The PDK used here is ASAP7 with modified .lib files: the timing, capacitance and power values were changed, while the .lef, .gds and wire RC files are unchanged. All results below are for the modified .lib, and differ from what the original PDK gives.

**config.mk**
```make
export PLATFORM = asap7
export DESIGN_NAME = mem_controller_flat
export DESIGN_NICKNAME = d
export VERILOG_FILES = /design/src/rtl/mem_controller_if.sv /design/src/rtl/mem_controller.sv /design/src/flat_wrapper.sv
export SDC_FILE = /design/constraint.sdc
export NUM_CORES = 1
export LEC_CHECK = 0
export ABC_AREA = 1
export BUFFER_PORTS_ARGS = -buffer_cell BUFx2_ASAP7_75t_R
export CORE_MARGIN = 1.5
export CORE_UTILIZATION = 55
export CORNER = WC
export DETAILED_ROUTE_END_ITERATION = 6
export PLACE_DENSITY = 0.95
export SYNTH_ARGS = -nofsm -noshare
export SYNTH_HDL_FRONTEND = slang
export SYNTH_SLANG_ARGS = --single-unit
export TNS_END_PERCENT = 30
export WC_NLDM_LIB_FILES = /design/modified/asap7sc7p5t_AO_RVT_SS_nldm_211120.lib /design/modified/asap7sc7p5t_INVBUF_RVT_SS_nldm_220122.lib /design/modified/asap7sc7p5t_OA_RVT_SS_nldm_211120.lib /design/modified/asap7sc7p5t_SIMPLE_RVT_SS_nldm_211120.lib /design/modified/asap7sc7p5t_SEQ_RVT_SS_nldm_220123.lib
```
**constraint.sdc**
```tcl
# times in ps, capacitances in fF
create_clock -name clk -period 870 [get_ports clk]
set_input_delay 0 -clock clk [delete_from_list [all_inputs] [get_ports clk]]
set_output_delay 0 -clock clk [all_outputs]
set_load 1 [all_outputs]
```
**src/rtl/mem_controller_if.sv**
```systemverilog
// Cache-side and RAM-side signal bundle for mem_controller.
// Optional mem_addr_err exists only when MEM_CTRL_ADDR_CHECK_EN is defined.
interface mem_controller_if #(
    parameter int ADDR_WIDTH       = 17,
    parameter int LEN              = 32,
    parameter int ENTRY_INDEX_SIZE = 3
);
    logic [ADDR_WIDTH-1:0]       inst_addr;
    logic                        inst_req;
    logic [LEN-1:0]              inst_data;
    logic                        inst_valid;
    logic [1:0]                  mem_vis_signal;
    logic [ADDR_WIDTH-1:0]       mem_vis_addr;
    logic [LEN-1:0]              mem_writen_data;
    logic [ENTRY_INDEX_SIZE:0]   write_length;
    logic [LEN-1:0]              mem_data;
    logic                        mem_data_valid;
    logic [1:0]                  mem_status;
    logic [ADDR_WIDTH-3:0]       ram_addr;
    logic                        ram_re;
    logic                        ram_we;
    logic [LEN-1:0]              ram_wdata;
    logic [LEN-1:0]              ram_rdata;
`ifdef MEM_CTRL_ADDR_CHECK_EN
    logic                        mem_addr_err;
`endif

    modport slave (
        input  inst_addr, inst_req, mem_vis_signal, mem_vis_addr, mem_writen_data,
               write_length, ram_rdata,
        output
`ifdef MEM_CTRL_ADDR_CHECK_EN
               mem_addr_err,
`endif
               inst_data, inst_valid, mem_data, mem_data_valid, mem_status,
               ram_addr, ram_re, ram_we, ram_wdata
    );

    modport master (
        output inst_addr, inst_req, mem_vis_signal, mem_vis_addr, mem_writen_data,
               write_length, ram_rdata,
        input
`ifdef MEM_CTRL_ADDR_CHECK_EN
               mem_addr_err,
`endif
               inst_data, inst_valid, mem_data, mem_data_valid, mem_status,
               ram_addr, ram_re, ram_we, ram_wdata
    );
endinterface

```
**src/rtl/mem_controller.sv**
```systemverilog
// Single-port RAM controller arbitrating I-cache fetch vs D-cache access (data wins); scalar and burst.
// Latency: 2 cycles per beat, single read valid 3 cycles after IDLE acceptance; requests are level-held (no backpressure).
// Optional MEM_CTRL_ADDR_CHECK_EN: adds mem_addr_err and rejects misaligned / top-crossing requests.
module mem_controller #(
    parameter int ADDR_WIDTH       = 17,
    parameter int LEN              = 32,
    parameter int ENTRY_INDEX_SIZE = 3,
    parameter int VECTOR_SIZE      = 8
) (
    input  logic             clk,
    input  logic             rst_n,
    mem_controller_if.slave  bus
);
    localparam int WA = ADDR_WIDTH - 2;
    localparam int CW = ENTRY_INDEX_SIZE + 1;
    localparam logic [CW-1:0] VEC = CW'(VECTOR_SIZE);

    localparam logic [1:0] MEM_NOP = 2'd0, MEM_READ = 2'd1, MEM_WRITE = 2'd2, MEM_READ_BURST = 2'd3;
    localparam logic [1:0] ST_REST = 2'd0, ST_INST = 2'd1, ST_DATA = 2'd2, ST_FIN = 2'd3;

    typedef enum logic [2:0] {IDLE, I_ISSUE, I_RESP, D_ISSUE, D_RESP, D_DONE} state_t;

    state_t          state_q, state_d;
    logic [1:0]      cmd_q, cmd_d;
    logic [WA-1:0]   base_q, base_d;
    logic [CW-1:0]   cnt_q, cnt_d;
    logic [CW-1:0]   tgt_q, tgt_d;
    logic [LEN-1:0]  inst_data_q, inst_data_d;
    logic            inst_valid_q, inst_valid_d;
    logic [LEN-1:0]  mem_data_q, mem_data_d;
    logic            mem_data_valid_q, mem_data_valid_d;
    logic [1:0]      status_q, status_d;
    logic [CW-1:0]   req_len;
    logic            issue_live;

    assign req_len = (bus.mem_vis_signal == MEM_READ_BURST) ? VEC :
                     (bus.mem_vis_signal == MEM_READ || bus.write_length == '0) ? CW'(1) :
                     bus.write_length;

`ifdef MEM_CTRL_ADDR_CHECK_EN
    logic err_q, err_d;
    logic data_err, inst_err;
    assign data_err = (bus.mem_vis_addr[1:0] != 2'b00) ||
                      (({1'b0, bus.mem_vis_addr[ADDR_WIDTH-1:2]} + (WA+1)'(req_len)) > {1'b1, {WA{1'b0}}});
    assign inst_err = (bus.inst_addr[1:0] != 2'b00);
    assign bus.mem_addr_err = err_q;
`else
    logic unused_lo;
    assign unused_lo = ^{bus.mem_vis_addr[1:0], bus.inst_addr[1:0]};
`endif

    always_comb begin
        state_d          = state_q;
        cmd_d            = cmd_q;
        base_d           = base_q;
        cnt_d            = cnt_q;
        tgt_d            = tgt_q;
        inst_data_d      = inst_data_q;
        inst_valid_d     = 1'b0;
        mem_data_d       = mem_data_q;
        mem_data_valid_d = 1'b0;
`ifdef MEM_CTRL_ADDR_CHECK_EN
        err_d            = err_q;
`endif
        case (state_q)
            IDLE: begin
                if (bus.mem_vis_signal != MEM_NOP) begin
                    cmd_d   = bus.mem_vis_signal;
                    base_d  = bus.mem_vis_addr[ADDR_WIDTH-1:2];
                    cnt_d   = '0;
                    tgt_d   = req_len;
                    state_d = D_ISSUE;
`ifdef MEM_CTRL_ADDR_CHECK_EN
                    err_d = data_err;
                    if (data_err) state_d = D_DONE;
`endif
                // inst_valid_q blocks re-accepting the fetch the cache is still holding this cycle
                end else if (bus.inst_req && !inst_valid_q) begin
                    base_d  = bus.inst_addr[ADDR_WIDTH-1:2];
                    cnt_d   = '0;
                    state_d = I_ISSUE;
`ifdef MEM_CTRL_ADDR_CHECK_EN
                    err_d = inst_err;
                    if (inst_err) begin
                        state_d      = IDLE;
                        inst_valid_d = 1'b1;
                        inst_data_d  = '0;
                    end
`endif
                end
            end
            I_ISSUE: state_d = I_RESP;
            I_RESP: begin
                inst_data_d  = bus.ram_rdata;
                inst_valid_d = 1'b1;
                state_d      = IDLE;
            end
            D_ISSUE: state_d = (bus.mem_vis_signal == MEM_NOP) ? D_DONE : D_RESP;
            D_RESP: begin
                mem_data_valid_d = 1'b1;
                if (cmd_q != MEM_WRITE) mem_data_d = bus.ram_rdata;
                cnt_d   = cnt_q + CW'(1);
                state_d = (cnt_d == tgt_q || cmd_q == MEM_READ) ? D_DONE : D_ISSUE;
            end
            D_DONE:  state_d = IDLE;
            default: state_d = IDLE;
        endcase

        case (state_d)
            IDLE:              status_d = ST_REST;
            I_ISSUE, I_RESP:   status_d = ST_INST;
            D_ISSUE, D_RESP:   status_d = ST_DATA;
            default:           status_d = ST_FIN;
        endcase
    end

    always_ff @(posedge clk or negedge rst_n) begin
        if (!rst_n) begin
            state_q          <= IDLE;
            cmd_q            <= MEM_NOP;
            base_q           <= '0;
            cnt_q            <= '0;
            tgt_q            <= '0;
            inst_data_q      <= '0;
            inst_valid_q     <= 1'b0;
            mem_data_q       <= '0;
            mem_data_valid_q <= 1'b0;
            status_q         <= ST_REST;
`ifdef MEM_CTRL_ADDR_CHECK_EN
            err_q            <= 1'b0;
`endif
        end else begin
            state_q          <= state_d;
            cmd_q            <= cmd_d;
            base_q           <= base_d;
            cnt_q            <= cnt_d;
            tgt_q            <= tgt_d;
            inst_data_q      <= inst_data_d;
            inst_valid_q     <= inst_valid_d;
            mem_data_q       <= mem_data_d;
            mem_data_valid_q <= mem_data_valid_d;
            status_q         <= status_d;
`ifdef MEM_CTRL_ADDR_CHECK_EN
            err_q            <= err_d;
`endif
        end
    end

    // RAM strobes decode from the state register so a NOP abort can suppress the access in the same cycle
    assign issue_live     = (state_q == D_ISSUE) && (bus.mem_vis_signal != MEM_NOP);
    assign bus.ram_re     = (state_q == I_ISSUE) || (issue_live && cmd_q != MEM_WRITE);
    assign bus.ram_we     = issue_live && (cmd_q == MEM_WRITE);
    assign bus.ram_wdata  = bus.ram_we ? bus.mem_writen_data : '0;
    assign bus.ram_addr   = base_q + WA'(cnt_q);

    assign bus.inst_data      = inst_data_q;
    assign bus.inst_valid     = inst_valid_q;
    assign bus.mem_data       = mem_data_q;
    assign bus.mem_data_valid = mem_data_valid_q;
    assign bus.mem_status     = status_q;
endmodule

```
**src/flat_wrapper.sv**
```systemverilog
// flat-port wrapper written by rule: the top's interface ports become plain ports
module mem_controller_flat 
#(
    parameter int ADDR_WIDTH       = 17,
    parameter int LEN              = 32,
    parameter int ENTRY_INDEX_SIZE = 3,
    parameter int VECTOR_SIZE      = 8
)
  (clk, rst_n, bus_inst_addr, bus_inst_req, bus_mem_vis_signal, bus_mem_vis_addr, bus_mem_writen_data, bus_write_length, bus_ram_rdata, bus_inst_data, bus_inst_valid, bus_mem_data, bus_mem_data_valid, bus_mem_status, bus_ram_addr, bus_ram_re, bus_ram_we, bus_ram_wdata);
  mem_controller_if #(.ADDR_WIDTH(ADDR_WIDTH), .LEN(LEN), .ENTRY_INDEX_SIZE(ENTRY_INDEX_SIZE)) bus_i ();
  input  logic clk;
  input  logic rst_n;
  input wire logic [$bits(bus_i.inst_addr)-1:0] bus_inst_addr;
  input wire logic [$bits(bus_i.inst_req)-1:0] bus_inst_req;
  input wire logic [$bits(bus_i.mem_vis_signal)-1:0] bus_mem_vis_signal;
  input wire logic [$bits(bus_i.mem_vis_addr)-1:0] bus_mem_vis_addr;
  input wire logic [$bits(bus_i.mem_writen_data)-1:0] bus_mem_writen_data;
  input wire logic [$bits(bus_i.write_length)-1:0] bus_write_length;
  input wire logic [$bits(bus_i.ram_rdata)-1:0] bus_ram_rdata;
  output wire logic [$bits(bus_i.inst_data)-1:0] bus_inst_data;
  output wire logic [$bits(bus_i.inst_valid)-1:0] bus_inst_valid;
  output wire logic [$bits(bus_i.mem_data)-1:0] bus_mem_data;
  output wire logic [$bits(bus_i.mem_data_valid)-1:0] bus_mem_data_valid;
  output wire logic [$bits(bus_i.mem_status)-1:0] bus_mem_status;
  output wire logic [$bits(bus_i.ram_addr)-1:0] bus_ram_addr;
  output wire logic [$bits(bus_i.ram_re)-1:0] bus_ram_re;
  output wire logic [$bits(bus_i.ram_we)-1:0] bus_ram_we;
  output wire logic [$bits(bus_i.ram_wdata)-1:0] bus_ram_wdata;
  assign bus_i.inst_addr = bus_inst_addr;
  assign bus_i.inst_req = bus_inst_req;
  assign bus_i.mem_vis_signal = bus_mem_vis_signal;
  assign bus_i.mem_vis_addr = bus_mem_vis_addr;
  assign bus_i.mem_writen_data = bus_mem_writen_data;
  assign bus_i.write_length = bus_write_length;
  assign bus_i.ram_rdata = bus_ram_rdata;
  assign bus_inst_data = bus_i.inst_data;
  assign bus_inst_valid = bus_i.inst_valid;
  assign bus_mem_data = bus_i.mem_data;
  assign bus_mem_data_valid = bus_i.mem_data_valid;
  assign bus_mem_status = bus_i.mem_status;
  assign bus_ram_addr = bus_i.ram_addr;
  assign bus_ram_re = bus_i.ram_re;
  assign bus_ram_we = bus_i.ram_we;
  assign bus_ram_wdata = bus_i.ram_wdata;
  mem_controller #(.ADDR_WIDTH(ADDR_WIDTH), .LEN(LEN), .ENTRY_INDEX_SIZE(ENTRY_INDEX_SIZE), .VECTOR_SIZE(VECTOR_SIZE)) u_core (.clk(clk), .rst_n(rst_n), .bus(bus_i));
endmodule
```
**asap7_excerpts/config.mk**
```make
# Excerpt of asap7/config.mk
# A value set with ?= is a default, which the design's own settings replace.
export DONT_USE_CELLS          = *x1p*_ASAP7* *xp*_ASAP7*
export DONT_USE_CELLS          += SDF* ICG*
export MIN_ROUTING_LAYER       ?= M2
export MIN_CLK_ROUTING_LAYER   ?= M4
export MAX_ROUTING_LAYER       ?= M7
```
**asap7_excerpts/tech.lef**
```lef
# Excerpt of asap7/lef/asap7_tech_1x_201209.lef
LAYER M2
  TYPE ROUTING ;
  DIRECTION HORIZONTAL ;
  WIDTH 0.018 ;
  PITCH 0.045 0.036 ;
END M2
LAYER M3
  TYPE ROUTING ;
  DIRECTION VERTICAL ;
  PITCH 0.036 ;
  WIDTH 0.018 ;
END M3
LAYER M4
  TYPE ROUTING ;
  DIRECTION HORIZONTAL ;
  PITCH 0.048 ;
  WIDTH 0.024 ;
END M4
LAYER M5
  TYPE ROUTING ;
  DIRECTION VERTICAL ;
  PITCH 0.048 ;
  WIDTH 0.024 ;
END M5
LAYER M6
  TYPE ROUTING ;
  DIRECTION HORIZONTAL ;
  PITCH 0.064 ;
  WIDTH 0.032 ;
END M6
LAYER M7
  TYPE ROUTING ;
  DIRECTION VERTICAL ;
  PITCH 0.064 ;
  WIDTH 0.032 ;
  TYPE ROUTING ;
  DIRECTION VERTICAL ;
END M7
# Excerpt of asap7/lef/asap7sc7p5t_28_R_1x_220121a.lef
SITE asap7sc7p5t
  CLASS CORE ;
  SIZE 0.054 BY 0.270 ;
END asap7sc7p5t
```
**asap7_excerpts/setRC.tcl**
```tcl
# Excerpt of asap7/setRC.tcl
# kohm/um and fF/um, for estimates until the routed wires are extracted.
set_layer_rc -layer M2 -resistance 4.62311E-02 -capacitance 1.84542E-01
set_layer_rc -layer M3 -resistance 3.63251E-02 -capacitance 1.53955E-01
set_layer_rc -layer M4 -resistance 2.03083E-02 -capacitance 1.89434E-01
set_layer_rc -layer M5 -resistance 1.93005E-02 -capacitance 1.71593E-01
set_layer_rc -layer M6 -resistance 1.18619E-02 -capacitance 1.76146E-01
set_layer_rc -layer M7 -resistance 1.25311E-02 -capacitance 1.47030E-01
set_wire_rc -signal -resistance 3.23151E-02 -capacitance 1.73323E-01
set_wire_rc -clock -resistance 5.13971E-02 -capacitance 1.44549E-01
```
**asap7_excerpts/modified/cells.lib**
```liberty
/* Modified .lib (not the original ASAP7 values) */
/* Excerpt of the modified library that the flow read. Cells: for some kinds of gate, the type with
   the most instances after synthesis (run 1). It also covers part of the worst setup path after
   layout (run 1). Delay tables are given for some arcs of that path, cut to the rows and columns
   near its slews and loads. Of an arc's conditions, only those that set its delay on the path are
   kept. The other tables are samples, cut to their first index points. Units and nominal
   conditions, the same in each file, are given once. Other cells, attributes and tables are
   omitted. */
/* /design/modified/asap7sc7p5t_AO_RVT_SS_nldm_211120.lib (modified) */
library (asap7sc7p5t_AO_RVT_SS_nldm_211120) {
  delay_model : table_lookup;
  capacitive_load_unit (1,ff);
  leakage_power_unit : "1pW";
  time_unit : "1ps";
  voltage_unit : "1V";
  nom_voltage : 0.63;
  lu_table_template (delay_template_7x7_x1) {
    variable_1 : input_net_transition;
    variable_2 : total_output_net_capacitance;
  }
  power_lut_template (power_template_7x7_x1) {
    variable_1 : input_transition_time;
    variable_2 : total_output_net_capacitance;
  }
  cell (AO21x1_ASAP7_75t_R) {
    area : 0.08748;
    leakage_power () {
      value : 1148.81;
    }
    pin (Y) {
      direction : output;
      function : "(A1 * A2) + (B)";
      timing () {
        related_pin : "A1";
        timing_sense : positive_unate;
        timing_type : combinational;
        cell_rise (delay_template_7x7_x1) {
          index_1 ("5, 10");
          index_2 ("0.72, 1.44");
          values ( \
            "19.379, 23.5027", \
            "20.3707, 24.4969" \
          );
        }
      }
      internal_power () {
        related_pin : "B";
        when : "(!A1 * !A2)";
        rise_power (power_template_7x7_x1) {
          index_1 ("5, 10");
          index_2 ("0.72, 1.44, 2.88");
          values ( \
            "0.0800904, 0.0827177, 0.0847256", \
            "0.0777704, 0.0804994, 0.0826971" \
          );
        }
      }
    }
    pin (A1) {
      direction : input;
      capacitance : 0.658568;
    }
    pin (A2) {
      direction : input;
      capacitance : 0.676163;
    }
    pin (B) {
      direction : input;
      capacitance : 0.6773;
    }
  }
}
/* /design/modified/asap7sc7p5t_INVBUF_RVT_SS_nldm_220122.lib (modified) */
library (asap7sc7p5t_INVBUF_RVT_SS_nldm_211120) {
  lu_table_template (delay_template_7x7_x1) {
    variable_1 : input_net_transition;
    variable_2 : total_output_net_capacitance;
  }
  cell (BUFx2_ASAP7_75t_R) {
    area : 0.0729;
    leakage_power () {
      value : 1093.82;
    }
    pin (Y) {
      direction : output;
      function : "A";
      timing () {
        related_pin : "A";
        timing_sense : positive_unate;
        timing_type : combinational;
        cell_rise (delay_template_7x7_x1) {
          index_1 ("10, 20");
          index_2 ("1.44, 2.88");
          values ( \
            "22.3586, 26.8818", \
            "25.4124, 29.8948" \
          );
        }
      }
    }
    pin (A) {
      direction : input;
      capacitance : 0.62806;
    }
  }
  cell (INVx1_ASAP7_75t_R) {
    area : 0.04374;
    leakage_power () {
      value : 594.013;
    }
    pin (Y) {
      direction : output;
      function : "!A";
      timing () {
        related_pin : "A";
        timing_sense : negative_unate;
        timing_type : combinational;
        cell_rise (delay_template_7x7_x1) {
          index_1 ("20, 40, 80");
          index_2 ("0.72, 1.44");
          values ( \
            "22.5108, 29.6426", \
            "29.8482, 39.7028", \
            "39.5603, 53.2822" \
          );
        }
      }
    }
    pin (A) {
      direction : input;
      capacitance : 0.486163;
    }
  }
}
/* /design/modified/asap7sc7p5t_OA_RVT_SS_nldm_211120.lib (modified) */
library (asap7sc7p5t_OA_RVT_SS_nldm_211120) {
  lu_table_template (delay_template_7x7_x1) {
    variable_1 : input_net_transition;
    variable_2 : total_output_net_capacitance;
  }
  cell (OA21x2_ASAP7_75t_R) {
    area : 0.10206;
    leakage_power () {
      value : 1746.98;
    }
    pin (Y) {
      direction : output;
      function : "(A1 * B) + (A2 * B)";
      timing () {
        related_pin : "A2";
        timing_sense : positive_unate;
        timing_type : combinational;
        cell_fall (delay_template_7x7_x1) {
          index_1 ("40, 80");
          index_2 ("1.44, 2.88");
          values ( \
            "39.0173, 43.4463", \
            "47.7368, 52.3322" \
          );
        }
      }
    }
    pin (A1) {
      direction : input;
      capacitance : 0.451444;
    }
    pin (A2) {
      direction : input;
      capacitance : 0.477773;
    }
    pin (B) {
      direction : input;
      capacitance : 0.467815;
    }
  }
}
/* /design/modified/asap7sc7p5t_SIMPLE_RVT_SS_nldm_211120.lib (modified) */
library (asap7sc7p5t_SIMPLE_RVT_SS_nldm_211120) {
  lu_table_template (delay_template_7x7_x1) {
    variable_1 : input_net_transition;
    variable_2 : total_output_net_capacitance;
  }
  power_lut_template (power_template_7x7_x1) {
    variable_1 : input_transition_time;
    variable_2 : total_output_net_capacitance;
  }
  cell (AND2x2_ASAP7_75t_R) {
    area : 0.08748;
    leakage_power () {
      value : 1490.58;
    }
    pin (Y) {
      direction : output;
      function : "(A * B)";
      timing () {
        related_pin : "A";
        timing_sense : positive_unate;
        timing_type : combinational;
        cell_rise (delay_template_7x7_x1) {
          index_1 ("10, 20, 40");
          index_2 ("1.44, 2.88");
          values ( \
            "28.5689, 34.0198", \
            "31.0868, 36.5207", \
            "35.7607, 41.127" \
          );
        }
      }
    }
    pin (A) {
      direction : input;
      capacitance : 0.451971;
    }
    pin (B) {
      direction : input;
      capacitance : 0.495292;
    }
  }
  cell (FAx1_ASAP7_75t_R) {
    area : 0.20412;
    leakage_power () {
      value : 3104;
    }
    pin (CON) {
      direction : output;
      function : "(!A * !B) + (!A * !CI) + (!B * !CI)";
      timing () {
        related_pin : "A";
        timing_sense : negative_unate;
        timing_type : combinational;
        when : "(B * !CI)";
        cell_rise (delay_template_7x7_x1) {
          index_1 ("20, 40, 80, 160");
          index_2 ("1.44, 2.88");
          values ( \
            "52.1036, 74.4172", \
            "58.6041, 80.9635", \
            "70.4382, 93.1462", \
            "87.2293, 114.796" \
          );
        }
      }
    }
    pin (SN) {
      direction : output;
      function : "(A * B * !CI) + (A * !B * CI) + (!A * B * CI) + (!A * !B * !CI)";
    }
    pin (A) {
      direction : input;
      capacitance : 2.08496;
    }
    pin (B) {
      direction : input;
      capacitance : 2.28131;
    }
    pin (CI) {
      direction : input;
      capacitance : 1.73116;
    }
  }
  cell (NAND2x1_ASAP7_75t_R) {
    area : 0.08748;
    leakage_power () {
      value : 591.542;
    }
    pin (Y) {
      direction : output;
      function : "(!A) + (!B)";
      timing () {
        related_pin : "A";
        timing_sense : negative_unate;
        timing_type : combinational;
        cell_rise (delay_template_7x7_x1) {
          index_1 ("5, 10");
          index_2 ("0.72, 1.44");
          values ( \
            "21.7385, 28.6315", \
            "24.1263, 31.0785" \
          );
        }
      }
    }
    pin (A) {
      direction : input;
      capacitance : 1.12838;
    }
    pin (B) {
      direction : input;
      capacitance : 1.12782;
    }
  }
  cell (NOR2x1_ASAP7_75t_R) {
    area : 0.08748;
    leakage_power () {
      value : 933.246;
    }
    pin (Y) {
      direction : output;
      function : "(!A * !B)";
      internal_power () {
        related_pin : "B";
        rise_power (power_template_7x7_x1) {
          index_1 ("5, 10");
          index_2 ("0.72, 1.44");
          values ( \
            "0.196969, 0.199836", \
            "0.191688, 0.195127" \
          );
        }
      }
    }
    pin (A) {
      direction : input;
      capacitance : 0.864989;
    }
    pin (B) {
      direction : input;
      capacitance : 0.879202;
    }
  }
  cell (NOR3x1_ASAP7_75t_R) {
    area : 0.16038;
    pin (Y) {
      direction : output;
      function : "(!A * !B * !C)";
      timing () {
        related_pin : "A";
        timing_sense : negative_unate;
        timing_type : combinational;
        cell_fall (delay_template_7x7_x1) {
          index_1 ("20, 40, 80");
          index_2 ("1.44, 2.88, 5.76, 11.52");
          values ( \
            "23.5836, 31.8961, 47.8922, 79.6693", \
            "31.4343, 40.4102, 56.3184, 87.9915", \
            "42.6674, 54.9423, 73.7707, 105.076" \
          );
        }
      }
    }
    pin (A) {
      direction : input;
      capacitance : 1.13772;
    }
    pin (B) {
      direction : input;
      capacitance : 1.10285;
    }
    pin (C) {
      direction : input;
      capacitance : 1.06134;
    }
  }
  cell (OR3x1_ASAP7_75t_R) {
    area : 0.08748;
    leakage_power () {
      value : 829.201;
    }
    pin (Y) {
      direction : output;
      function : "(A) + (B) + (C)";
      timing () {
        related_pin : "A";
        timing_sense : positive_unate;
        timing_type : combinational;
        cell_rise (delay_template_7x7_x1) {
          index_1 ("5, 10, 20");
          index_2 ("0.72, 1.44, 2.88");
          values ( \
            "17.7107, 22.1975, 30.7951", \
            "19.3163, 23.8251, 32.4632", \
            "22.5183, 27.0032, 35.5431" \
          );
        }
      }
    }
    pin (A) {
      direction : input;
      capacitance : 0.499753;
    }
    pin (B) {
      direction : input;
      capacitance : 0.464922;
    }
    pin (C) {
      direction : input;
      capacitance : 0.465396;
    }
  }
  cell (TIEHIx1_ASAP7_75t_R) {
    area : 0.04374;
    leakage_power () {
      value : 0.598116;
    }
    pin (H) {
      direction : output;
      function : "1";
    }
  }
  cell (XOR2x2_ASAP7_75t_R) {
    area : 0.16038;
    leakage_power () {
      value : 1942;
    }
    pin (Y) {
      direction : output;
      function : "(A * !B) + (!A * B)";
      timing () {
        related_pin : "A";
        timing_sense : positive_unate;
        timing_type : combinational;
        when : "!B";
        cell_rise (delay_template_7x7_x1) {
          index_1 ("5, 10, 20");
          index_2 ("1.44, 2.88");
          values ( \
            "42.4395, 50.2838", \
            "44.3109, 52.1384", \
            "47.5345, 55.3618" \
          );
        }
      }
    }
    pin (A) {
      direction : input;
      capacitance : 1.10143;
    }
    pin (B) {
      direction : input;
      capacitance : 1.1715;
    }
  }
}
/* /design/modified/asap7sc7p5t_SEQ_RVT_SS_nldm_220123.lib (modified) */
library (asap7sc7p5t_SEQ_RVT_SS_nldm_220123) {
  lu_table_template (delay_template_7x7) {
    variable_1 : input_net_transition;
    variable_2 : total_output_net_capacitance;
  }
  power_lut_template (passive_power_template_7x1) {
    variable_1 : input_transition_time;
  }
  cell (DFFASRHQNx1_ASAP7_75t_R) {
    area : 0.37908;
    leakage_power () {
      value : 2843.12;
    }
    pin (QN) {
      direction : output;
      function : "IQN";
      timing () {
        related_pin : "CLK";
        timing_sense : non_unate;
        timing_type : rising_edge;
        cell_rise (delay_template_7x7) {
          index_1 ("10, 20, 40");
          index_2 ("2.88, 5.76");
          values ( \
            "136.451, 167.244", \
            "141.595, 172.388", \
            "151.143, 181.947" \
          );
        }
      }
    }
    pin (CLK) {
      direction : input;
      capacitance : 0.394924;
      internal_power () {
        when : "(!D * !RESETN * !SETN * !QN)";
        rise_power (passive_power_template_7x1) {
          index_1 ("5, 10, 20");
          values ( \
            "0.231372, 0.229659, 0.226945" \
          );
        }
      }
    }
    pin (D) {
      direction : input;
      capacitance : 0.480308;
    }
    pin (RESETN) {
      direction : input;
      capacitance : 0.640663;
    }
    pin (SETN) {
      direction : input;
      capacitance : 0.934033;
    }
    ff (IQN,IQNN) {
      clear : "!SETN";
      clocked_on : "CLK";
      next_state : "!D";
      preset : "!RESETN";
    }
  }
}
```
Results with the modified .lib:
The excerpt's cells in the synthesized netlist (run 1):

Instances and area
* DFFASRHQNx1: count 96, area 36.392 sq um
* INVx1: count 95, area 4.155 sq um
* AO21x1: count 89, area 7.786 sq um
* NOR2x1: count 80, area 6.998 sq um
* AND2x2: count 57, area 4.986 sq um
* OA21x2: count 18, area 1.837 sq um
* NAND2x1: count 18, area 1.575 sq um
* BUFx2: count 15, area 1.094 sq um
* XOR2x2: count 7, area 1.123 sq um
* OR3x1: count 5, area 0.437 sq um
* FAx1: count 2, area 0.408 sq um
* NOR3x1: count 2, area 0.321 sq um
* TIEHIx1: count 1, area 0.044 sq um
* other types (22): count 65, area 7.130 sq um
* total: count 550, area 74.285 sq um

Slew, load and delay along the final worst setup path (run 1):

Extracted parasitics: loads include the wires, and delays are computed at the effective capacitance, not at the whole load.

* path type: flip-flop to output port
* launch clock arrival: 79.6 ps

Arc by arc
* DFFASRHQNx1: pins CLK to QN, transitions rise to rise, input wire delay 0.0 ps, input transition 32.1 ps, load 5.35 fF, arc delay 173.5 ps, arrival at the output 253.1 ps
* INVx3: pins A to Y, transitions rise to fall, input wire delay 0.4 ps, input transition 135.1 ps, load 4.44 fF, arc delay 58.3 ps, arrival at the output 311.8 ps
* FAx1: pins A to CON, transitions fall to rise, input wire delay 0.2 ps, input transition 68.4 ps, load 2.42 fF, arc delay 82.4 ps, arrival at the output 394.3 ps
* INVx1: pins A to Y, transitions rise to fall, input wire delay 0.1 ps, input transition 124.7 ps, load 1.54 fF, arc delay 58.8 ps, arrival at the output 453.2 ps
* OA21x2: pins A2 to Y, transitions fall to fall, input wire delay 0.2 ps, input transition 64.7 ps, load 1.15 fF, arc delay 43.5 ps, arrival at the output 496.8 ps
* OAI22x1: pins A2 to Y, transitions fall to rise, input wire delay 0.1 ps, input transition 14.7 ps, load 4.75 fF, arc delay 37.3 ps, arrival at the output 534.3 ps
* NOR3x1: pins A to Y, transitions rise to fall, input wire delay 0.7 ps, input transition 78.3 ps, load 5.22 fF, arc delay 69.2 ps, arrival at the output 604.2 ps
* AND2x2: pins B to Y, transitions fall to fall, input wire delay 0.3 ps, input transition 104.2 ps, load 2.98 fF, arc delay 59.5 ps, arrival at the output 664.0 ps
* INVx1: pins A to Y, transitions fall to rise, input wire delay 0.3 ps, input transition 25.2 ps, load 0.81 fF, arc delay 25.4 ps, arrival at the output 689.7 ps
* AND2x2: pins A to Y, transitions rise to rise, input wire delay 0.1 ps, input transition 28.7 ps, load 0.68 fF, arc delay 30.3 ps, arrival at the output 720.1 ps
* BUFx2: pins A to Y, transitions rise to rise, input wire delay 0.0 ps, input transition 12.7 ps, load 1.28 fF, arc delay 22.7 ps, arrival at the output 742.8 ps

* arrival: 742.9 ps
* data required time: 870.0 ps
* path slack: 127.1 ps

Results with the modified .lib:
==> out/summary.log, run 1 <==
INFO  run_status     outcome=finished, final reports clean
INFO  pwr            share_clk_of_total_power=9.4%
INFO  clock_network  clock-sinks=96
INFO  clock_network  cts-htree-levels=3
INFO  grt            number_of_global_route_vias_before_repair=6661
INFO  grt            grt_overall_usage=12.7%
INFO  pwr            internal-power=396uW
INFO  timing         period_share=85.4%
INFO  place          port_buffers=219
INFO  timing         fin_skew=6.27ps
INFO  critical_path  worstPathRequired=870ps
INFO  critical_path  endpoint_class_of_the_critical_path=output port
INFO  critical_path  crit_path_launch_type=register
INFO  timing         timing.setup.tns=0ps
INFO  synthesis      post_synth.cell_area_avg=0.135um^2
INFO  timing         finalHoldViolations=0
INFO  cells_and_area final_core_utilization=87.8%
INFO  timing         hold-worst-slack=5.49ps
INFO  cells_and_area syn_to_final_growth=54.8%
INFO  clock_network  cts_buffers=9
INFO  pwr            design_power_total=637uW
INFO  timing         fmaxAchievable=1.35GHz
INFO  pwr            power_switching=241uW
INFO  detailed_routing drc_errors=0
INFO  clock_network  cts-root-to-sink-buffers=2
INFO  grt            grt_start_max_net_pins=65
INFO  cells_and_area post_route_cells_drive_above_1_share=52.9%
INFO  cells_and_area finish.net_count=1211
INFO  die            die-height=14.6um
INFO  grt            gr_peak_layer=M3
INFO  pwr            peakVddDrop=0.00281V
INFO  detailed_routing wl=2.51mm
INFO  synthesis      yosys.area.top_type_share=49.0%
INFO  synthesis      netlist-cell-type-count=35
INFO  synthesis      synthesis.area=74.3um^2
INFO  critical_path  data_arrival_at_the_endpoint_of_the_critical_path=743ps
INFO  hold_path      holdCritPathClass=in2reg
INFO  synthesis      ys_warnings=1
INFO  pwr            sw_frac_of_total=37.8%
INFO  grt            grt_pass1_wl=3.44mm
INFO  detailed_routing antenna_violating_nets_post_route=0
INFO  die            placementRows=42
INFO  grt            gr-usage-m3=27.0%
INFO  timing         rsz_0062_raised_after_global_routing=no
INFO  pwr            power.leakage=0.796uW
INFO  place          dp_hpwl=1.34mm
INFO  run            timing.max_cap.violations=0
INFO  timing         slew_viol_final=0
INFO  detailed_routing via_count=7581
INFO  cells_and_area layout_common_cells=BUFx2 (466), DFFASRHQNx1 (96), TIEHIx1 (96), INVx1 (95), AO21x1 (89)
INFO  die            coreArea=131um^2
INFO  die            dieArea=214um^2
INFO  grt            groute.layer.m2.usage=25.0%
INFO  synthesis      synthesis.instances=550
INFO  pwr            power.share.combinational=54.8%
INFO  clock_network  clk_latency=81ps
INFO  pwr            power-per-cell-area=5540nW/um^2
INFO  place          routabilityCongestion=0.587
INFO  die            floorplan.initialDensity=56.7%
INFO  timing         setup-violations-final=0
INFO  timing         min_period=743ps
INFO  clock_network  clkSlewWorstSetupHoldPaths=35ps
INFO  critical_path  timing_worst_setup_path_type=reg2out
INFO  grt            global_route.usage.m4=4.93%
INFO  grt            gr-total-overflow=0
INFO  synthesis      synth-seq-area-share=49.0%
INFO  detailed_routing dr.pass1.iters=4
INFO  synthesis      synth.ff_latch_count=96
INFO  detailed_routing vias_per_cell=6.37
INFO  pwr            power_frac_seq=35.8%
INFO  critical_path  critical_path_peak_fanout=7
INFO  detailed_routing wl_per_cell=2.11um
INFO  die            die_w=14.6um
INFO  synthesis      ys_top_cells_by_area=DFFASRHQNx1 (49%), AO21x1 (10%), NOR2x1 (9.4%)
INFO  timing         slew_headroom=5.96%
INFO  die            design.portCount=224
INFO  detailed_routing drt_iter0_drc=156
INFO  clock_network  tritoncts_clock_tree=built
INFO  cells_and_area layout_commonest_cell=BUFx2
INFO  synthesis      synthDominantAreaCellType=DFFASRHQNx1
INFO  timing         worst_pin_slew=301ps
INFO  cells_and_area insertedDiodeCount=0
INFO  clock_network  cts.root.buffer_cell=BUFx4
repair_timing:
item                      CTS  global route
setup buffers               0             0
hold buffers              193            51
hold endpoints to repair  135            14
path summary, 6_finish.rpt:
kind,start,to,slack (ps),depth (start not counted)
setup reg to reg,u_core.state_q[2]$_DFF_PN0_,u_core.bus.mem_data[29]$_DFFE_PN0P_,260,8
hold / removal,bus_mem_vis_signal[1],u_core.cmd_q[1]$_DFFE_PN0P_,5,5
hold reg to reg,u_core.cmd_q[0]$_DFFE_PN0P_,u_core.cmd_q[0]$_DFFE_PN0P_,120,2
min in group asynchronous,rst_n,u_core.bus.mem_data[13]$_DFFE_PN0P_,14,7
max in group asynchronous,rst_n,u_core.bus.inst_data[8]$_DFFE_PN0P_,729,8
setup / recovery,u_core.cnt_q[1]$_DFFE_PN0P_,bus_ram_addr[12],127,10
Yosys cell counts:
cell type,n
AND2x2,57
AND2x4,2
AND3x1,14
AND3x2,2
AND4x1,1
AO21x1,89
AO22x1,3
AO32x1,1
AOI21x1,6
BUFx2,15
BUFx3,3
BUFx5,1
BUFx6f,4
DFFASRHQNx1,96
FAx1,2
INVx1,95
INVx2,3
INVx3,2
INVx4,1
INVx5,1
INVx6,1
NAND2x1,18
NOR2x1,80
NOR2x2,4
NOR3x1,2
OA211x2,1
OA21x2,18
OAI21x1,10
OAI22x1,2
OR2x2,1
OR3x1,5
OR4x1,1
TIEHIx1,1
XNOR2x2,1
XOR2x2,7
power groups by stage:
stage	sequential (uW)	clock, uW	combinational [uW]
floorplan	222	0	211
global placement	226	0	282
detailed placement	226	0	287
CTS	224	58.7	323
global route	230	62.6	364
finish	228	59.9	349
critical path, cell delays in order, from the launching register on:
cell,delay (ps)
DFFASRHQNx1,174
INVx3,58
FAx1,82
INVx1,59
OA21x2,43
OAI22x1,37
NOR3x1,69
AND2x2,60
INVx1,25
AND2x2,30
BUFx2,23
metrics by stage:
step                setup WS, ps  instances  instance area [um^2]
floorplan                    300        645                  78.4
global placement             250        931                  95.3
detailed placement           246        931                  95.3
CTS                          147       1140                   111
global route                93.2       1191                   115
finish                       127       1191                   115
final cells by class:
cell class	count	area [um^2]
tap	84	2.45
multi-input combinational	327	31.0
tie	96	4.20
clock buffer	13	1.56
timing repair buffer	469	34.3
sequential	96	36.4
fill	463	16.0
clock inverter	3	0.306
inverter	103	4.78
layer usage:
metal	vias up	wire length [um]	part of all wire, %
M1	2696	-	-
M2	3926	688	27
M3	786	1310	52
M4	171	364	14
M5	2	150	6.0
M6	0	0	0
M7	-	0	0
state kept, by name (all words and copies together), names as in the netlist:
register / count
u_core.bus.inst_data: 32
u_core.bus.mem_data: 32
u_core.base_q: 15
u_core.cnt_q: 4
u_core.tgt_q: 4
u_core.state_q: 3
u_core.bus.mem_status: 2
u_core.cmd_q: 2
u_core.bus.inst_valid: 1
u_core.bus.mem_data_valid: 1
logic make-up after synthesis:
logic type / Yosys count / synth area share [%]
other: 1 / 0.0589
buffers and inverters: 126 / 9.21
adders and majority gates: 2 / 0.550
and+or+nand+nor: 187 / 22.8
xor gates and xnor gates: 8 / 1.73
AOI/OAI and AO/OA: 130 / 16.7
DFF: 96 / 49.0
Power figures use the tool's default switching activity.
==> run 2, diff against run 1 <==
--- a/config.mk
+++ b/config.mk
@@ -9,8 +9,8 @@
 export BUFFER_PORTS_ARGS = -buffer_cell BUFx2_ASAP7_75t_R
 export CORE_MARGIN = 1.5
-export CORE_UTILIZATION = 55
+export CORE_UTILIZATION = 37
 export CORNER = WC
 export DETAILED_ROUTE_END_ITERATION = 6
-export PLACE_DENSITY = 0.95
+export PLACE_DENSITY = 0.75
 export SYNTH_ARGS = -nofsm -noshare
 export SYNTH_HDL_FRONTEND = slang
==> constraint.sdc (replaced) <==
# times in ps, capacitances in fF
create_clock -name clk -period 870 [get_ports clk]
set_input_delay 174 -clock clk [delete_from_list [all_inputs] [get_ports clk]]
set_output_delay 174 -clock clk [all_outputs]
set_load 1 [all_outputs]
Results with the modified .lib:
==> run 2 against run 1 <==
  * Sequential share of layout area increased by 5.5 points
  * Wire length is 31% lower
  * Maximum frequency shrank 9.1%
  * Global-route usage is 5.6 points lower
  * Sequential power down 2%
  * Critical endpoint unchanged
  * Register-to-register slack better by 59 ps
  * Clock skew shrank 0.88 ps
  * Clock-buffer cell count rose by 1
  * First-iteration DRC count down 20%
==> out/summary.log, run 2 (synthesis gave the netlist of run 1 again) <==
INFO  die            die-height=17.2um
INFO  run_status     outcome=finished, final reports clean
INFO  clock_network  clk_latency=81ps
INFO  grt            gr-usage-m3=13.3%
INFO  place          routabilityCongestion=0.554
INFO  detailed_routing wl_per_cell=1.79um
INFO  cells_and_area finish.net_count=973
INFO  cells_and_area post_route_cells_drive_above_1_share=40.2%
INFO  timing         timing.setup.tns=0ps
INFO  timing         fin_skew=5.39ps
INFO  die            dieArea=295um^2
INFO  clock_network  cts-root-to-sink-buffers=2
INFO  grt            grt_overall_usage=7.11%
INFO  clock_network  cts_buffers=9
INFO  timing         fmaxAchievable=1.22GHz
INFO  grt            groute.layer.m2.usage=15.0%
INFO  critical_path  worstPathRequired=696ps
INFO  cells_and_area insertedDiodeCount=0
INFO  pwr            power-per-cell-area=5760nW/um^2
INFO  timing         setup_slack=52.4ps
INFO  clock_network  cts_hold_repair.buffers=0
INFO  pwr            power.leakage=0.657uW
INFO  cells_and_area finish.cell_count_without_fillers=973
INFO  detailed_routing wl=1.74mm
INFO  critical_path  endpoint_class_of_the_critical_path=output port
INFO  detailed_routing via_count=5724
INFO  timing         rsz_0062_raised_after_global_routing=no
INFO  timing         hold-worst-slack=86.7ps
INFO  clock_network  cts-htree-levels=3
INFO  die            floorplan.initialDensity=37.4%
INFO  place          dp_hpwl=1.38mm
INFO  run            timing.max_cap.violations=0
INFO  timing         slew_viol_final=0
INFO  place          pre_cts_ws=99.4ps
INFO  pwr            design_power_total=564uW
INFO  grt            gr-total-overflow=0
INFO  detailed_routing dr.pass1.iters=4
INFO  cells_and_area layout_common_cells=BUFx2 (230), DFFASRHQNx1 (96), TIEHIx1 (96), INVx1 (95), AO21x1 (89)
INFO  critical_path  critical_path_peak_fanout=7
INFO  clock_network  tritoncts_clock_tree=built
INFO  detailed_routing antenna_violating_nets_post_route=0
INFO  clock_network  cts.root.buffer_cell=BUFx4
INFO  timing         period_share=94.0%
INFO  grt            gr_peak_layer=M2
INFO  die            design.portCount=224
INFO  die            coreArea=199um^2
INFO  detailed_routing vias_per_cell=5.88
INFO  hold_path      holdCritPathClass=in2async
INFO  cells_and_area layout_commonest_cell=BUFx2
INFO  clock_network  clkSlewWorstSetupHoldPaths=33ps
INFO  cells_and_area syn_to_final_growth=32.0%
INFO  timing         finalHoldViolations=0
INFO  timing         setup-violations-final=0
INFO  critical_path  timing_worst_setup_path_type=reg2out
INFO  timing         worst_pin_slew=246ps
INFO  grt            number_of_global_route_vias_before_repair=5483
INFO  place          port_buffers=219
INFO  pwr            peakVddDrop=0.00140V
INFO  clock_network  clock-sinks=96
INFO  die            die_w=17.2um
INFO  grt            grt_pass1_wl=2.75mm
INFO  critical_path  crit_path_launch_type=register
INFO  critical_path  data_arrival_at_the_endpoint_of_the_critical_path=644ps
INFO  timing         slew_headroom=23.2%
INFO  cells_and_area final.fill_count=1109
INFO  grt            global_route.usage.m4=3.20%
INFO  detailed_routing drc_errors=0
INFO  detailed_routing drt_iter0_drc=125
INFO  die            placementRows=52
INFO  place          dp_cells=955
INFO  grt            grt_start_max_net_pins=55
INFO  timing         min_period=818ps
==> run 2: timing repair <==
item	4_1_cts	5_1_grt
pin swaps	0	1
resized for setup	0	1
endpoints found under the setup margin	3	7
setup buffers	1	1
gates cloned	0	0
==> run 2: critical path, stage by stage (launching register included) <==
cell,delay (ps)
DFFASRHQNx1,139
INVx3,47
FAx1,62
INVx1,51
OA21x2,41
OAI22x1,42
NOR3x2,53
AND2x2,53
INVx1,21
AND2x2,28
BUFx2,22
==> run 2: worst paths after layout <==
| kind | start | endpoint | slack (ps) | depth (start not counted) |
|---|---|---|---|---|
| min in group clk | bus_ram_rdata[18] | u_core.bus.mem_data[18]$_DFFE_PN0P_ | 99 | 2 |
| worst min-delay path | rst_n | u_core.bus.mem_data_valid$_DFF_PN0_ | 87 | 1 |
| max in group asynchronous | rst_n | u_core.base_q[13]$_DFFE_PN0P_ | 545 | 2 |
| worst max register to register | u_core.state_q[0]$_DFF_PN0_ | u_core.bus.mem_status[0]$_DFF_PN0_ | 319 | 8 |
| worst max-delay path | u_core.cnt_q[1]$_DFFE_PN0P_ | bus_ram_addr[12] | 52 | 10 |
| worst min register to register | u_core.cmd_q[0]$_DFFE_PN0P_ | u_core.cmd_q[0]$_DFFE_PN0P_ | 101 | 1 |
==> run 2: area by class of cell <==
| class | count | area, um^2 | area share, % |
|---|---|---|---|
| flip-flops and latches | 96 | 36.4 | 37.1 |
| repair buffers | 231 | 16.9 | 17.2 |
| clock inverters | 2 | 0.190 | 0.193 |
| multi-input cells | 327 | 31.1 | 31.8 |
| well taps | 104 | 3.03 | 3.09 |
| tie cells | 96 | 4.20 | 4.28 |
| inverters | 103 | 4.78 | 4.88 |
| clock buffers | 14 | 1.44 | 1.47 |
==> run 2: metrics by stage <==
stage               utilization [%]  instance area, um^2
global route                   49.4                 98.0
finish                         49.4                 98.0
CTS                            49.3                 97.8
global placement               48.4                 96.1
floorplan                         -                 78.4
detailed placement             48.4                 96.1
==> run 2: routing by layer <==
| metal | vias up | wire (um) |
|---|---|---|
| M3 | 419 | 792 |
| M1 | 2218 | - |
| M4 | 156 | 208 |
| M7 | - | 0 |
| M6 | 0 | 3 |
| M5 | 4 | 129 |
| M2 | 2927 | 603 |
==> run 2: power breakdown <==
group	internal [uW]	switching [uW]	leakage (uW)
logic	149	137	0.482
registers	187	36.6	0.159
clock network	21.9	31.7	0.0162
==> run 3, diff against run 2 <==
Settings changed: PLACE_DENSITY 0.75 to 0.6.
Results with the modified .lib:
==> run 3 against run 2 <==
  * Combinational power about the same
  * Power decreased by 0.29%
  * Clock power decreased by 5.6%
  * Register-to-register slack got worse by 58 ps
  * Global-route usage increased by 0.20 points
  * Maximum frequency increased by 0.67%
  * Worst setup slack improved by 5.4 ps
  * Cell area about the same
  * Critical endpoint unchanged
  * Largest power group unchanged
==> out/summary.log, run 3 (synthesis gave the netlist of run 1 again) <==
INFO  run_status     outcome=finished, final reports clean
INFO  pwr            power.leakage=0.657uW
INFO  critical_path  critical_path_peak_fanout=7
INFO  die            die_w=17.2um
INFO  pwr            peakVddDrop=0.00140V
INFO  detailed_routing drt_iter0_drc=126
INFO  critical_path  crit_path_launch_type=register
INFO  hold_path      holdCritPathClass=in2async
INFO  cells_and_area finish.net_count=971
INFO  detailed_routing via_count=5708
INFO  die            placementRows=52
INFO  timing         period_share=93.4%
INFO  detailed_routing antenna_violating_nets_post_route=0
INFO  critical_path  worstPathRequired=696ps
INFO  clock_network  cts_hold_repair.buffers=0
INFO  critical_path  reg_to_reg_critical_path_startpoint=u_core.state_q[2]$_DFF_PN0_
INFO  die            coreArea=199um^2
INFO  detailed_routing wl=1.79mm
INFO  timing         setup-violations-final=0
INFO  grt            gr-total-overflow=0
INFO  clock_network  cts-htree-levels=3
INFO  cells_and_area syn_to_final_growth=31.9%
INFO  die            floorplan.initialDensity=37.4%
INFO  timing         slew_headroom=20.1%
INFO  die            dieArea=295um^2
INFO  critical_path  timing_worst_setup_path_type=reg2out
INFO  detailed_routing m3RoutedLength=801um
INFO  timing         slew_viol_final=0
INFO  grt            number_of_global_route_vias_before_repair=5549
INFO  timing         fmaxAchievable=1.23GHz
INFO  pwr            power-per-cell-area=5740nW/um^2
INFO  cells_and_area final.fill_count=1110
INFO  clock_network  clkSlewWorstSetupHoldPaths=35ps
INFO  clock_network  cts.root.buffer_cell=BUFx4
INFO  grt            grt_overall_usage=7.31%
INFO  die            die-height=17.2um
INFO  critical_path  critical_path_origin=u_core.cnt_q[1]$_DFFE_PN0P_
INFO  detailed_routing routedLengthm2=648um
INFO  grt            grt_start_max_net_pins=59
INFO  detailed_routing wl_m4=218um
INFO  clock_network  tritoncts_clock_tree=built
INFO  detailed_routing drc_errors=0
INFO  cells_and_area insertedDiodeCount=0
INFO  place          dp_hpwl=1.45mm
INFO  timing         worst_pin_slew=256ps
INFO  timing         timing.setup.tns=0ps
INFO  timing         min_period=812ps
INFO  place          routabilityCongestion=0.603
INFO  timing         finalHoldViolations=0
INFO  detailed_routing wl_per_cell=1.85um
INFO  die            design.portCount=224
INFO  clock_network  clk_latency=83ps
INFO  timing         fin_skew=5.99ps
INFO  detailed_routing vias_per_cell=5.88
INFO  critical_path  endpoint_class_of_the_critical_path=output port
INFO  clock_network  cts-root-to-sink-buffers=2
INFO  clock_network  clock-sinks=96
INFO  cells_and_area layout_commonest_cell=BUFx2
INFO  cells_and_area layout_common_cells=BUFx2 (227), INVx1 (97), DFFASRHQNx1 (96), TIEHIx1 (96), AO21x1 (89)
INFO  clock_network  cts_buffers=9
INFO  critical_path  data_arrival_at_the_endpoint_of_the_critical_path=638ps
INFO  place          port_buffers=219
INFO  detailed_routing dr.pass1.iters=4
INFO  pwr            design_power_total=563uW
INFO  timing         rsz_0062_raised_after_global_routing=no
INFO  run            timing.max_cap.violations=0
INFO  grt            grt_pass1_wl=2.84mm
INFO  cells_and_area post_route_cells_drive_above_1_share=39.8%
## run 3: cell types whose count changed in the layout (fill, tap and decap cells not counted), sizes merged
cell | previous run | this run
BUF | 245 | 238
CKINVDC | 0 | 1
INV | 105 | 109
## run 3: per-layer routing
metal / vias to the layer above / track usage (%) / part of all wire, %
M3: 379 / 13.3 / 45
M2: 2976 / 15.5 / 36
M6: 0 / 0 / 0
M7: - / 0 / 0
M4: 139 / 4.12 / 12
M1: 2214 / - / -
M5: 0 / 3.35 / 7.0
## run 3: worst paths after layout
path | end | slack (ps) | cells after the start
setup / recovery | bus_ram_addr[12] | 58 | 10
hold / removal | u_core.cnt_q[1]$_DFFE_PN0P_ | 93 | 1
setup reg to reg | u_core.bus.mem_data[26]$_DFFE_PN0P_ | 260 | 7
hold reg to reg | u_core.cmd_q[0]$_DFFE_PN0P_ | 101 | 1
max in group asynchronous | u_core.bus.inst_data[20]$_DFFE_PN0P_ | 571 | 2
min in group clk | u_core.bus.inst_data[18]$_DFFE_PN0P_ | 96 | 2
## run 3: per-stage QoR
stage	hold WS, ps	instances	setup WS, ps	instance area (um^2)	util [%]
after floorplan	97.5	645	126	78.4	-
after global placement	100	953	101	96.0	48.3
after detailed placement	103	953	99.8	96.0	48.3
after CTS	94.1	970	5.28	97.8	49.2
after global routing	88.0	971	14.8	98.0	49.3
final	93.2	971	57.8	98.0	49.3
## run 3: final cells by class
| cell class | instances | area, um^2 | share of cell area (%) |
|---|---|---|---|
| Clock buffer | 9 | 0.919 | 0.937 |
| Clock inverter | 7 | 0.787 | 0.803 |
| Inverter | 103 | 4.78 | 4.88 |
| Multi-Input combinational cell | 327 | 31.1 | 31.8 |
| Sequential cell | 96 | 36.4 | 37.1 |
| Tap cell | 104 | 3.03 | 3.09 |
| Tie cell | 96 | 4.20 | 4.28 |
| Timing Repair Buffer | 229 | 16.8 | 17.1 |
## run 3: where the power goes
part | total [uW] | switching (uW) | internal, uW
combinational | 288 | 139 | 149
sequential | 224 | 36.6 | 187
clock | 50.6 | 33.3 | 17.3
## run 3: worst max-delay path, cell delays in order (launching register included)
cell and delay, ps:
DFFASRHQNx1 140, INVx3 46, FAx1 60, INVx1 47, OA21x2 40, OAI22x1 42
NOR3x2 53, AND2x2 53, INVx1 21, AND2x2 29, BUFx2 23
## run 3: repair_timing
action,in CTS,in global routing
cloned,0,0
resized for setup,0,1
pin swaps,0,1
setup buffers,1,1
endpoints found under the setup margin,3,7
